===== config.mk =====
export PLATFORM = ihp-sg13g2
export DESIGN_NAME = score_display_reader
export DESIGN_NICKNAME = d
export VERILOG_FILES = /design/src/rtl/pong_pkg.sv /design/src/rtl/score_counter.sv /design/src/rtl/score_display_reader.sv
export SDC_FILE = /design/constraint.sdc
export NUM_CORES = 1
export LEC_CHECK = 0
export BUFFER_PORTS_ARGS = -buffer_cell sg13g2_buf_2
export CAP_MARGIN = 20
export CORE_MARGIN = 24
export CORE_UTILIZATION = 54
export DETAILED_ROUTE_END_ITERATION = 7
export GPL_ROUTABILITY_DRIVEN = 0
export GPL_TIMING_DRIVEN = 0
export HOLD_SLACK_MARGIN = 0.06
export PLACE_DENSITY = 0.92
export SETUP_SLACK_MARGIN = 0.2
export SYNTH_ARGS = -nofsm -noshare
export SYNTH_HDL_FRONTEND = slang
export SYNTH_SLANG_ARGS = --single-unit
export TNS_END_PERCENT = 50

===== constraint.sdc =====
create_clock -name clk -period 1.4 [get_ports clk]
set_input_delay 0.14 -clock clk [delete_from_list [all_inputs] [get_ports clk]]
set_output_delay 0.14 -clock clk [all_outputs]
set_load 0.01 [all_outputs]

===== src/rtl/pong_pkg.sv =====
// Shared constants and the digit-window mapping used by the score display.
// Windows are 64x64 and address the ROM as {row, col}.
package pong_pkg;

  localparam int DIGIT_W = 64;
  localparam int DIGIT_H = 64;
  localparam int ROM_AW  = 12;
  localparam int PIX_W   = 3;
  localparam int COORD_W = 10;
  localparam int OFF_W   = 6;

  typedef struct packed {
    logic              hit;
    logic [ROM_AW-1:0] addr;
  } win_t;

  // Offsets are one bit wider than a coordinate so a pixel left of or
  // above the origin wraps to a large value and fails the size test.
  function automatic win_t win_map(
    input logic [COORD_W-1:0] px,
    input logic [COORD_W-1:0] py,
    input logic [COORD_W-1:0] x0,
    input logic [COORD_W-1:0] y0
  );
    win_t w;
    logic [COORD_W:0] dx;
    logic [COORD_W:0] dy;
    dx = {1'b0, px} - {1'b0, x0};
    dy = {1'b0, py} - {1'b0, y0};
    w.hit = (dx < (COORD_W+1)'(DIGIT_W))
         && (dy < (COORD_W+1)'(DIGIT_H));
    w.addr = w.hit ? {dy[OFF_W-1:0], dx[OFF_W-1:0]} : '0;
    return w;
  endfunction

endpackage


===== src/rtl/score_counter.sv =====
// Saturating 4-bit score counter; clear wins over inc.
// at_max is combinational from the stored count.
module score_counter (
  input  logic       clk,
  input  logic       rst_n,
  input  logic       inc,
  input  logic       clear,
  input  logic [3:0] max,
  output logic [3:0] count,
  output logic       at_max
);

  logic [3:0] count_q;
  logic [3:0] count_d;

  assign at_max = (count_q == max);
  assign count  = count_q;

  always_comb begin
    count_d = count_q;
    if (clear) begin
      count_d = '0;
    end else if (inc && !at_max) begin
      count_d = count_q + 4'd1;
    end
  end

  always_ff @(posedge clk or negedge rst_n) begin
    if (!rst_n) begin
      count_q <= '0;
    end else begin
      count_q <= count_d;
    end
  end

endmodule


===== src/rtl/score_display_reader.sv =====
// Score counters, per-frame score snapshot and a two-stage pixel
// pipeline that reads the digit ROM for two on-screen windows.
module score_display_reader
  import pong_pkg::*;
#(
  parameter int LEFT_X    = 192,
  parameter int RIGHT_X   = 384,
  parameter int TOP_Y     = 32,
  parameter int MAX_SCORE = 9
) (
  input  logic               clk,
  input  logic               rst_n,
  input  logic [9:0]         pix_x,
  input  logic [9:0]         pix_y,
  input  logic               pix_valid,
  input  logic               frame_start,
  input  logic               score_left_inc,
  input  logic               score_right_inc,
  input  logic               score_clear,
  output logic [3:0]         rom_digit,
  output logic [11:0]        rom_addr,
  input  logic [2:0]         rom_data,
  output logic               pix_out_valid,
  output logic               pix_out_hit,
  output logic [2:0]         pix_out_rgb,
  output logic [3:0]         score_left,
  output logic [3:0]         score_right,
  output logic               game_over
);

  if ((LEFT_X + DIGIT_W > RIGHT_X) || (MAX_SCORE < 1)
      || (MAX_SCORE > 9)) begin : g_param_check
    $fatal(1, "score_display_reader: bad window or score params");
  end

  localparam logic [3:0] MAX_V = 4'(MAX_SCORE);

  logic       left_at_max;
  logic       right_at_max;
  logic       game_over_q;
  logic       game_over_d;
  logic [3:0] shadow_left_q;
  logic [3:0] shadow_left_d;
  logic [3:0] shadow_right_q;
  logic [3:0] shadow_right_d;

  logic              s1_valid_q;
  logic              s1_valid_d;
  logic              s1_hit_q;
  logic              s1_hit_d;
  logic [3:0]        rom_digit_q;
  logic [3:0]        rom_digit_d;
  logic [ROM_AW-1:0] rom_addr_q;
  logic [ROM_AW-1:0] rom_addr_d;

  logic             out_valid_q;
  logic             out_valid_d;
  logic             out_hit_q;
  logic             out_hit_d;
  logic [PIX_W-1:0] out_rgb_q;
  logic [PIX_W-1:0] out_rgb_d;

  win_t win_l;
  win_t win_r;

  score_counter u_left (
    .clk    (clk),
    .rst_n  (rst_n),
    .inc    (score_left_inc & ~game_over_q),
    .clear  (score_clear),
    .max    (MAX_V),
    .count  (score_left),
    .at_max (left_at_max)
  );

  score_counter u_right (
    .clk    (clk),
    .rst_n  (rst_n),
    .inc    (score_right_inc & ~game_over_q),
    .clear  (score_clear),
    .max    (MAX_V),
    .count  (score_right),
    .at_max (right_at_max)
  );

  always_comb begin
    game_over_d = score_clear ? 1'b0
                : (game_over_q | left_at_max | right_at_max);
    shadow_left_d  = frame_start ? score_left  : shadow_left_q;
    shadow_right_d = frame_start ? score_right : shadow_right_q;
  end

  always_comb begin
    win_l = win_map(pix_x, pix_y,
                    COORD_W'(LEFT_X), COORD_W'(TOP_Y));
    win_r = win_map(pix_x, pix_y,
                    COORD_W'(RIGHT_X), COORD_W'(TOP_Y));
    s1_valid_d  = pix_valid;
    s1_hit_d    = 1'b0;
    rom_digit_d = '0;
    rom_addr_d  = '0;
    if (pix_valid && win_l.hit) begin
      s1_hit_d    = 1'b1;
      rom_digit_d = shadow_left_q;
      rom_addr_d  = win_l.addr;
    end else if (pix_valid && win_r.hit) begin
      s1_hit_d    = 1'b1;
      rom_digit_d = shadow_right_q;
      rom_addr_d  = win_r.addr;
    end
  end

  always_comb begin
    out_valid_d = s1_valid_q;
    out_hit_d   = s1_hit_q;
    out_rgb_d   = s1_hit_q ? rom_data : '0;
  end

  always_ff @(posedge clk or negedge rst_n) begin
    if (!rst_n) begin
      game_over_q    <= 1'b0;
      shadow_left_q  <= '0;
      shadow_right_q <= '0;
      s1_valid_q     <= 1'b0;
      s1_hit_q       <= 1'b0;
      rom_digit_q    <= '0;
      rom_addr_q     <= '0;
      out_valid_q    <= 1'b0;
      out_hit_q      <= 1'b0;
      out_rgb_q      <= '0;
    end else begin
      game_over_q    <= game_over_d;
      shadow_left_q  <= shadow_left_d;
      shadow_right_q <= shadow_right_d;
      s1_valid_q     <= s1_valid_d;
      s1_hit_q       <= s1_hit_d;
      rom_digit_q    <= rom_digit_d;
      rom_addr_q     <= rom_addr_d;
      out_valid_q    <= out_valid_d;
      out_hit_q      <= out_hit_d;
      out_rgb_q      <= out_rgb_d;
    end
  end

  assign rom_digit     = rom_digit_q;
  assign rom_addr      = rom_addr_q;
  assign pix_out_valid = out_valid_q;
  assign pix_out_hit   = out_hit_q;
  assign pix_out_rgb   = out_rgb_q;
  assign game_over     = game_over_q;

endmodule


==> summary.md, run 1 <==
| Metric | Value |
|---|---|
| Max stage delay on crit path | ~350 ps |
| Register area share after synthesis | around two thirds |
| CP dominant cell by count | buf_2 |
| Area leader, netlist | dfrbpq_1 |
| Ranking of synthesized cells by area | dfrbpq_1 (66%), mux2_1 (6.8%), and3_1 (4.7%), a21oi_1 (2.8%), nor2b_1 (2.8%) |
| PD cells | ~580 mW/mm^2 |
| Vias in the first global route | 1233 |
| Final Hold Fails | 0 |
| Die ar. | around 0.015 sq mm |
| Synth Flop Type | dfrbpq_1 |
| First-pass GRT wire length | ~8.5 mm |
| CTS tree | done |
| Cell Rows | 18 |
| RSZ-0062 raised after global routing | false |
| DR vias | approximately 1200 |
| Clock slew at reported path FFs | roughly 40 ps |
| GRT Total Usage | under 10% |
| Synth top area share | between 60% and 70% |
| CP max-delay cell | dlygate4sd3_1 |
| Syn Area/Cell | between 20 and 25 sq um |
| Startpoint types | primary input |
| Crit path max-delay family | buffers and inverters |
| Post-DRT Antenna Nets | 0 |
| FMAX | 886 MHz |
| Largest net degree at the start of global routing | 9 |
| Drt wl/cell | 28.8 um |
| Yosys Warn Count | 1 |
| Worst relative slew slack | roughly nine tenths |
| Post-synth net total | about 160 |
| Nets | about 240 |
| Worst Skew | approximately 1.9 ps |
| CP required | around 1500 ps |
| Synthesis-to-finish area growth | 25.9% |
| Crit path cell chain | dlygate4sd3_1 -> buf_2 -> nor2b_2 -> and4_1 -> buf_8 -> buf_16 -> buf_2 -> and3_1 |
| CP Capture Type | flip-flop |
| Antenna cells | 0 |
| DRT Wirelength | 5.94 mm |
| Port Buf Inserts | a little under 60 |
| Final setup violation count | 0 |
| Via/cell ratio | 5.97 |
| Share of post-route cells with drive strength above 1 | 36.4% |
| Flops & latches, synth | 40 |
| Tcrit/Tclk final | between 80% and 90% |
| Max-fanout violation count | 0 |
| Least-Margin Pin Slew | around 240 ps |
| CP max FO | 8 |
| Grt total ovfl | 0 |
| Arr. time, crit path | roughly 1200 ps |
| Die height | about 120 um |
| Design area | between 0.003 and 0.004 sq mm |
| Clk sink count | 40 |
| Total power | approximately 2.2 mW |
| Core ar. | 0.00503 sq mm |
| Setup TNS | 0 ps |
| Syn Inst Count | about 130 |
| Status | finished clean |
| Library cells used by synthesis | 24 |
| R2R setup slack | 500 ps |
| Clock Latency Late Sink | between 200 and 250 ps |
| Leakage | between 100 and 150 nW |
| Max Cap Viol | 0 |
| DR pass1 iterations | 4 |
| Root Driver | buf_4 |
| Post-Syn Area | a little under 0.003 sq mm |
| Crit Path Category | primary input to flip-flop |
| # Taps | 0 |
| Post-route minimum period | about 1100 ps |
| I/O Pins | 60 |
| DR iter-0 viols | between 70 and 80 |
| CTS H-tree lvls | 3 |
| DRC errors left | 0 |
| DP Area | roughly 0.0036 sq mm |
| DP HPWL | between 4 and 5 mm |
| Critical path buffers and inverters | 5 |
| Final Max Slew Viols | 0 |
| Num CTS Buffers | 9 |
| Starting Density | approximately three fifths |
| Hold Path Class | primary input to flip-flop |
| Worst vdd ir | 3.65 mV |
| Max Buffers Root-to-Sink | 2 |
| Die W | ~120 um |
| Initial antenna violation count | 0 |
==> cell type report <==
type / instances / area [sq um]
Fill cell: 232 / 1310
Sequential cell: 40 / 1960
Multi-Input combinational cell: 76 / 869
Inverter: 6 / 32.7
Clock buffer: 9 / 131
Buffer: 5 / 92.5
Timing Repair Buffer: 70 / 633
==> cells by family (layout without fill, tap and decap cells) <==
logic type,count (synthesis),in the layout,synth area share [%]
DFF,40,40,66.3
buffers and inverters,11,90,4.24
and+or+nand+nor,49,49,17.3
xor gates and xnor gates,1,1,0.491
AOI/OAI and AO/OA,15,15,4.85
muxes,11,11,6.76
==> cell usage in the layout (no fill, tap or decap), drive strengths merged, types with 2 or more instances in the layout <==
cell type / synthesis / final
nor3: 4 / 4
nand3: 2 / 2
or3: 3 / 3
nand3b: 2 / 2
inv: 6 / 6
nor2b: 13 / 13
and3: 11 / 11
buf: 5 / 82
dfrbpq: 40 / 40
nor2: 6 / 6
and2: 4 / 4
mux2: 11 / 11
o21ai: 2 / 2
a21oi: 9 / 9
dlygate4sd3: 0 / 2
a22oi: 4 / 4
==> through the flow <==
stage / utilization (%) / worst slack, ps / hold slack, ps / instances
6_report: 73.9 / 271 / 72.9 / 206
5_1_grt: 73.9 / 227 / 60.4 / 206
4_1_cts: 73.6 / 224 / 67.2 / 205
3_5_place_dp: 70.6 / 326 / 186 / 195
3_3_place_gp: 69.2 / 536 / 184 / 185
2_1_floorplan: - / 574 / 172 / 127
==> synthesized netlist by cell type (2+ instances only) <==
| cell | instances |
|---|---|
| and2_1 | 4 |
| buf_1 | 2 |
| or3_1 | 3 |
| nor2b_1 | 9 |
| and3_1 | 11 |
| mux2_1 | 11 |
| nand3b_1 | 2 |
| nor2_1 | 6 |
| dfrbpq_1 | 40 |
| a22oi_1 | 4 |
| inv_1 | 6 |
| nor2b_2 | 4 |
| a21oi_1 | 9 |
| nor3_1 | 4 |
| nand3_1 | 2 |
| o21ai_1 | 2 |
==> registers in the layout, indices dropped and copies added (netlist names) <==
register / count
rom_digit: 4
shadow_left_q: 4
game_over: 1
u_left.count: 4
out_valid_d: 1
pix_out_hit: 1
shadow_right_q: 4
pix_out_rgb: 3
pix_out_valid: 1
u_right.count: 4
out_hit_d: 1
rom_addr: 12
==> per-layer routing <==
metal	wire, um	share of wire [%]	GRT usage (%)
Metal2	3020	51	14.2
Metal3	2800	47	8.52
Metal4	122	2.1	0
Metal5	0	0	0
==> repair_timing <==
action / 4_1_cts / 5_1_grt
setup buffers: 0 / 0
hold buffers: 1 / 1
endpoints found under the setup margin: 0 / 7
resized for setup: 0 / 1
hold endpoints to repair: 1 / 1
==> where the power goes <==
group | internal [mW] | switching (mW) | total (mW)
registers | 1.57 | 0.0125 | 1.58
clock network | 0.235 | 0.227 | 0.462
logic | 0.0599 | 0.0579 | 0.118
==> final timing paths <==
path / to / start / depth (start not counted)
worst max-delay path: rom_addr[10] / pix_valid / 8
worst min-delay path: rom_addr[7] / pix_y[1] / 2
worst max register to register: u_right.count[3] / game_over / 3
worst min register to register: pix_out_valid / out_valid_d / 0
max in group asynchronous: u_right.count[0] / rst_n / 4
min in group asynchronous: shadow_left_q[3] / rst_n / 2
Note: power is estimated with default switching activity, not from simulation.
==> run 2, diff against run 1 <==
--- a/config.mk
+++ b/config.mk
@@ -8,12 +8,12 @@
 export BUFFER_PORTS_ARGS = -buffer_cell sg13g2_buf_2
 export CAP_MARGIN = 20
 export CORE_MARGIN = 24
-export CORE_UTILIZATION = 54
+export CORE_UTILIZATION = 50
 export DETAILED_ROUTE_END_ITERATION = 7
 export GPL_ROUTABILITY_DRIVEN = 0
 export GPL_TIMING_DRIVEN = 0
 export HOLD_SLACK_MARGIN = 0.06
-export PLACE_DENSITY = 0.92
+export PLACE_DENSITY = 0.87
 export SETUP_SLACK_MARGIN = 0.2
 export SYNTH_ARGS = -nofsm -noshare
 export SYNTH_HDL_FRONTEND = slang
==> constraint.sdc (replaced) <==
create_clock -name clk -period 1.1 [get_ports clk]
set_input_delay 0.11 -clock clk [delete_from_list [all_inputs] [get_ports clk]]
set_output_delay 0.11 -clock clk [all_outputs]
set_load 0.01 [all_outputs]
==> run 2 against run 1 <==
Net effect:
- clock power rose by 27%
- clock-buffer cell count did not move
- design area rose by 6.5%
- worst hold slack improved by 6.9 ps
- critical path depth fell by 5
- non-clock buffer count rose by 16
- first-iteration DRC count rose by 21%
- register-to-register slack got worse by 260 ps
- setup slack got worse by 30 ps
- utilization fell by 2.1 points
- wire length rose by 2.4%
- largest cell class unchanged
- largest power group unchanged
==> summary.md, run 2 (same netlist as run 1, synthesis figures left out) <==
| Metric | Value |
|---|---|
| Status | finished clean |
| Finished Core Util | a little over 70% |
| Via/cell ratio | ~5.5 |
| Clk sink count | 40 |
| Setup TNS | 0 ps |
| Max FFs per register | 12 |
| Max stage delay on crit path | approximately 230 ps |
| Clock slew at reported path FFs | roughly 40 ps |
| Synthesis-to-finish area growth | 34.1% |
| DR pass1 iterations | 4 |
| Crit path cell chain | nand3b_1 -> nor3_1 -> mux2_1 |
| Worst Skew | 1.54 ps |
| Starting Density | a little over half |
| CP required | approximately 1200 ps |
| Setup WS pre-CTS | ~60 ps |
| Final Max Slew Viols | 0 |
| Core ar. | ~0.0055 sq mm |
| CTS tree | done |
| Max-fanout violation count | 0 |
| Worst vdd ir | ~2.8 mV |
| PD cells | 703 mW/mm^2 |
| Register area | 0.00196 sq mm |
| First-pass GRT wire length | 9.19 mm |
| Final worst slack | around 240 ps |
| DP HPWL | 4.76 mm |
| Die ar. | about 0.016 sq mm |
| Die height | roughly 120 um |
| Non-filler cells, final | 222 |
| Fillers | between 200 and 250 |
| Hold Path Class | primary input to flip-flop |
| Cell Rows | 19 |
| Post-CTS Resized | 0 |
| Vias in the first global route | about 1300 |
| Wire length on Metal2 | 3.11 mm |
| Post-DRT Antenna Nets | 0 |
| Drt wl/cell | 27.4 um |
| Max Cap Viol | 0 |
| Nets | 254 |
| Die W | 125 um |
| Multi-input gate area | ~870 sq um |
| Startpoint types | flip-flop |
| Max Buffers Root-to-Sink | 2 |
| FMAX | 1160 MHz |
| Metal4 WL | between 100 and 150 um |
| Commonest non-fill, non-tap cells in the layout | buf_2 (60), dfrbpq_1 (40), dlygate4sd3_1 (16), buf_1 (13) |
| # Taps | 0 |
| RR Startpoint | u_left.count[0] |
| DR WL Metal3 | 2.85 mm |
| DRC errors left | 0 |
| DRT Wirelength | roughly 6.1 mm |
| Critical Path Start | u_left.count[0] |
| GRT Total Usage | under 10% |
| Largest net degree at the start of global routing | 9 |
| Antenna cells | 0 |
| Leakage | 133 nW |
| Least-Margin Pin Slew | around 230 ps |
| Post-Place Cells | approximately 200 |
| DR iter-0 viols | between 90 and 100 |
| Num CTS Buffers | 9 |
| Grt total ovfl | 0 |
| Post-route minimum period | 860 ps |
| Crit Path Category | flip-flop to flip-flop |
| Share of post-route cells with drive strength above 1 | about a third |
| Root Driver | buf_4 |
| RSZ-0062 raised after global routing | true |
| Commonest non-fill, non-tap cell in the layout | buf_2 |
| I/O Pins | 60 |
| Final Hold Fails | 0 |
| CTS H-tree lvls | 3 |
| Arr. time, crit path | ~960 ps |
| R2R setup slack | 240 ps |
| Initial antenna violation count | 0 |
| DR vias | ~1200 |
| Tcrit/Tclk final | 78.1% |
| Port Buf Inserts | 58 |
| Worst relative slew slack | 90.9% |
| CP max-delay cell | dfrbpq_1 |
| CP max FO | 5 |
| Clock Latency Late Sink | about 220 ps |
| CP Capture Type | flip-flop |
| Final setup violation count | 0 |
| Hold_sp | pix_y[6] |
run 2: changes by cell type in the layout (fill, tap and decap cells not counted), sizes merged:
cell,before,now
buf,82,84
dlygate4sd3,2,16
run 2: worst paths after layout:
kind | cells after the start | to
max in group asynchronous | 4 | game_over
min in group asynchronous | 2 | shadow_right_q[0]
worst min register to register | 0 | pix_out_valid
worst min-delay path | 3 | rom_addr[11]
worst max register to register | 3 | u_left.count[3]
worst max-delay path | 3 | u_left.count[3]
run 2: final cells by class:
| cell class | instances | share of cell area [%] |
|---|---|---|
| repair buffers | 86 | 22.1 |
| inverters | 6 | 0.825 |
| multi-input cells | 76 | 21.9 |
| plain buffers | 5 | 2.34 |
| clock buffers | 9 | 3.30 |
| flip-flops and latches | 40 | 49.5 |
run 2: power breakdown:
group          internal [mW]  switching (mW)
clock network          0.299           0.286
logic                  0.104          0.0785
registers               2.00          0.0153
total                   2.40           0.380
run 2: through the flow:
stage               area, sq um  hold WS, ps  power [mW]
floorplan                  2950          142        2.10
global placement           3480          184        2.16
detailed placement         3550          187        2.18
CTS                        3940         70.6        2.80
global route               3960         62.5        2.87
finish                     3960         79.8        2.78
run 2: repair_timing:
| action | in CTS | in global routing |
|---|---|---|
| setup endpoints to repair | 0 | 5 |
| hold buffers | 16 | 0 |
| setup buffers | 0 | 2 |
| endpoints found under the hold margin | 16 | 0 |
run 2: routing by layer:
layer   share of wire (%)  track usage [%]
Metal5                  0                0
Metal4                2.1                0
Metal3                 47             8.92
Metal2                 51             13.9
run 2: worst max-delay path: cells and delay by family, from the launching register on:
family,cells,cell delay [ps]
AND/OR/NAND/NOR,2,330
multiplexers,1,190
flip-flops,1,230
==> run 3, diff against run 2 <==
==> constraint.sdc (replaced) <==
create_clock -name clk -period 0.9 [get_ports clk]
set_input_delay 0.09 -clock clk [delete_from_list [all_inputs] [get_ports clk]]
set_output_delay 0.09 -clock clk [all_outputs]
set_load 0.01 [all_outputs]
==> run 3 against run 2 <==
Net effect:
- worst hold slack got worse by 6.0 ps
- via count rose by 8.9%
- design area rose by 5.5%
- combinational power rose by 37%
- register-to-register slack got worse by 160 ps
- critical path depth rose by 1
- fmax rose by 4.7%
- wire length rose by 7.9%
- global-route usage rose by 0.35 points
- total power rose by 28%
- clock-buffer cell count rose by 7
- clock skew rose by 2.0 ps
- critical path type unchanged
- largest power group unchanged
- highest routed layer unchanged
==> summary.md, run 3 (same netlist as run 1, synthesis figures left out) <==
| Metric | Value |
|---|---|
| Tcrit/Tclk final | just over 90% |
| Nets | between 200 and 300 |
| Clock Latency Late Sink | approximately 220 ps |
| Worst vdd ir | around 3.1 mV |
| PD cells | roughly 850 mW/mm^2 |
| Finished Core Util | about three quarters |
| CTS H-tree lvls | 3 |
| Initial antenna violation count | 0 |
| Worst Skew | ~3.6 ps |
| Die height | approximately 120 um |
| Metal4 Use GR | less than 1% |
| Setup TNS | 0 ps |
| Arr. time, crit path | between 900 and 1000 ps |
| Core ar. | approximately 0.0055 sq mm |
| Startpoint types | flip-flop |
| Crit path cell chain | nand3b_1 -> buf_2 -> o21ai_1 -> a21oi_1 |
| First-pass GRT wire length | 9.95 mm |
| Hold Path Class | primary input to flip-flop |
| Die W | 125 um |
| Crit path max-delay family | flip-flops |
| Commonest non-fill, non-tap cells in the layout | buf_2 (62), dfrbpq_1 (35), buf_1 (22), dlygate4sd3_1 (17) |
| Crit Path Category | flip-flop to flip-flop |
| Least-Margin Pin Slew | around 220 ps |
| I/O Pins | 60 |
| Cell Rows | 19 |
| Leakage | 122 nW |
| Final Hold Fails | 0 |
| RR Startpoint | game_over |
| Non-filler cells, final | roughly 240 |
| CP Capture Type | flip-flop |
| Post-route minimum period | slightly above 800 ps |
| Root Driver | buf_4 |
| Die ar. | between 0.015 and 0.02 sq mm |
| Largest net degree at the start of global routing | 9 |
| Share of post-route cells with drive strength above 1 | between 30 and 40% |
| Port Buf Inserts | 58 |
| Most used routing layer | Metal2 |
| DR vias | approximately 1300 |
| Via/cell ratio | 5.66 |
| Worst Hold Endpoint | rom_addr[11] |
| CTS tree | done |
| RSZ-0062 raised after global routing | true |
| DP HPWL | 4.79 mm |
| Grt total ovfl | 0 |
| Max stage delay on crit path | about 190 ps |
| DR iter-0 viols | between 90 and 100 |
| Post-DRT Antenna Nets | 0 |
| R2r endpoint | u_right.count[2] |
| R2R setup slack | roughly 80 ps |
| Max-fanout violation count | 0 |
| Hold_sp | pix_y[7] |
| FMAX | roughly 1200 MHz |
| Drt wl/cell | approximately 28 um |
| Max Buffers Root-to-Sink | 2 |
| CP required | 1000 ps |
| CP max-delay cell | dfrbpq_2 |
| Max Cap Viol | 0 |
| Worst relative slew slack | 91.2% |
| Synthesis-to-finish area growth | 41.4% |
| CP max FO | 4 |
| Vias in the first global route | ~1400 |
| Final setup violation count | 0 |
| DR pass1 iterations | 4 |
| Metal2 Use GR | 14.4% |
| DRC errors left | 0 |
| FF-to-FF path depth | 4 |
| GRT Total Usage | 5.91% |
| Commonest non-fill, non-tap cell in the layout | buf_2 |
| Status | finished clean |
| DRT Wirelength | 6.56 mm |
| Num CTS Buffers | 9 |
| Clock slew at reported path FFs | 40 ps |
| Post-Place Cells | just under 200 |
| Critical path buffers and inverters | 1 |
| WHS Path Cells | 4 |
| Metal3 Track Usage GR | a little under a tenth |
| # Taps | 0 |
| Worst hold slack | between 70 and 80 ps |
| Clk sink count | 40 |
| Starting Density | 53.6% |
| Final Max Slew Viols | 0 |
| Max FFs per register | 12 |
| Antenna cells | 0 |
## run 3: tightest hold or removal path, cell delays in order
cell and delay [ps]:
buf_2 60, nor2b_2 40, nand3_1 40, nor4_1 40
## run 3: how the worst max path moves through the flow
stage,from,to,slack [ps],depth (start not counted)
floorplan,game_over,u_right.count[3],100,3
global placement,pix_y[5],rom_addr[10],80,6
detailed placement,pix_y[5],rom_addr[10],-150,7
CTS,game_over,u_right.count[3],130,3
global route,game_over,u_right.count[2],50,4
finish,game_over,u_right.count[2],80,4
## run 3: power breakdown
group	switching (mW)	internal (mW)
Combinational	0.106	0.144
Sequential	0.0184	2.44
Clock	0.403	0.454
Total	0.528	3.04
## run 3: metrics by stage
stage                     setup slack, ps  area (sq um)  power [mW]
after floorplan                       102          2980        2.57
after global placement               83.8          3510        2.65
after detailed placement             -146          3580        2.67
after CTS                             126          4120        3.56
after global routing                 52.4          4180        3.69
final                                78.7          4180        3.57
## run 3: routing by layer
layer | up-vias | routed length [um]
Metal4 | 0 | 174
Metal2 | 610 | 3290
Metal5 | - | 0
Metal1 | 687 | -
Metal3 | 44 | 3100
## run 3: what timing repair did
| action | CTS | global route |
|---|---|---|
| hold buffers | 17 | 0 |
| gates resized for setup | 4 | 12 |
| endpoints found under the hold margin | 16 | 0 |
| endpoints found under the setup margin | 26 | 31 |
| setup buffers | 8 | 1 |
| pin swaps | 4 | 1 |
## run 3: cell type report
class | instances | area, sq um
Clock buffer | 16 | 181
Buffer | 5 | 92.5
Sequential cell | 40 | 1970
Timing Repair Buffer | 94 | 987
Fill cell | 205 | 1340
Multi-Input combinational cell | 76 | 913
Inverter | 6 | 34.5
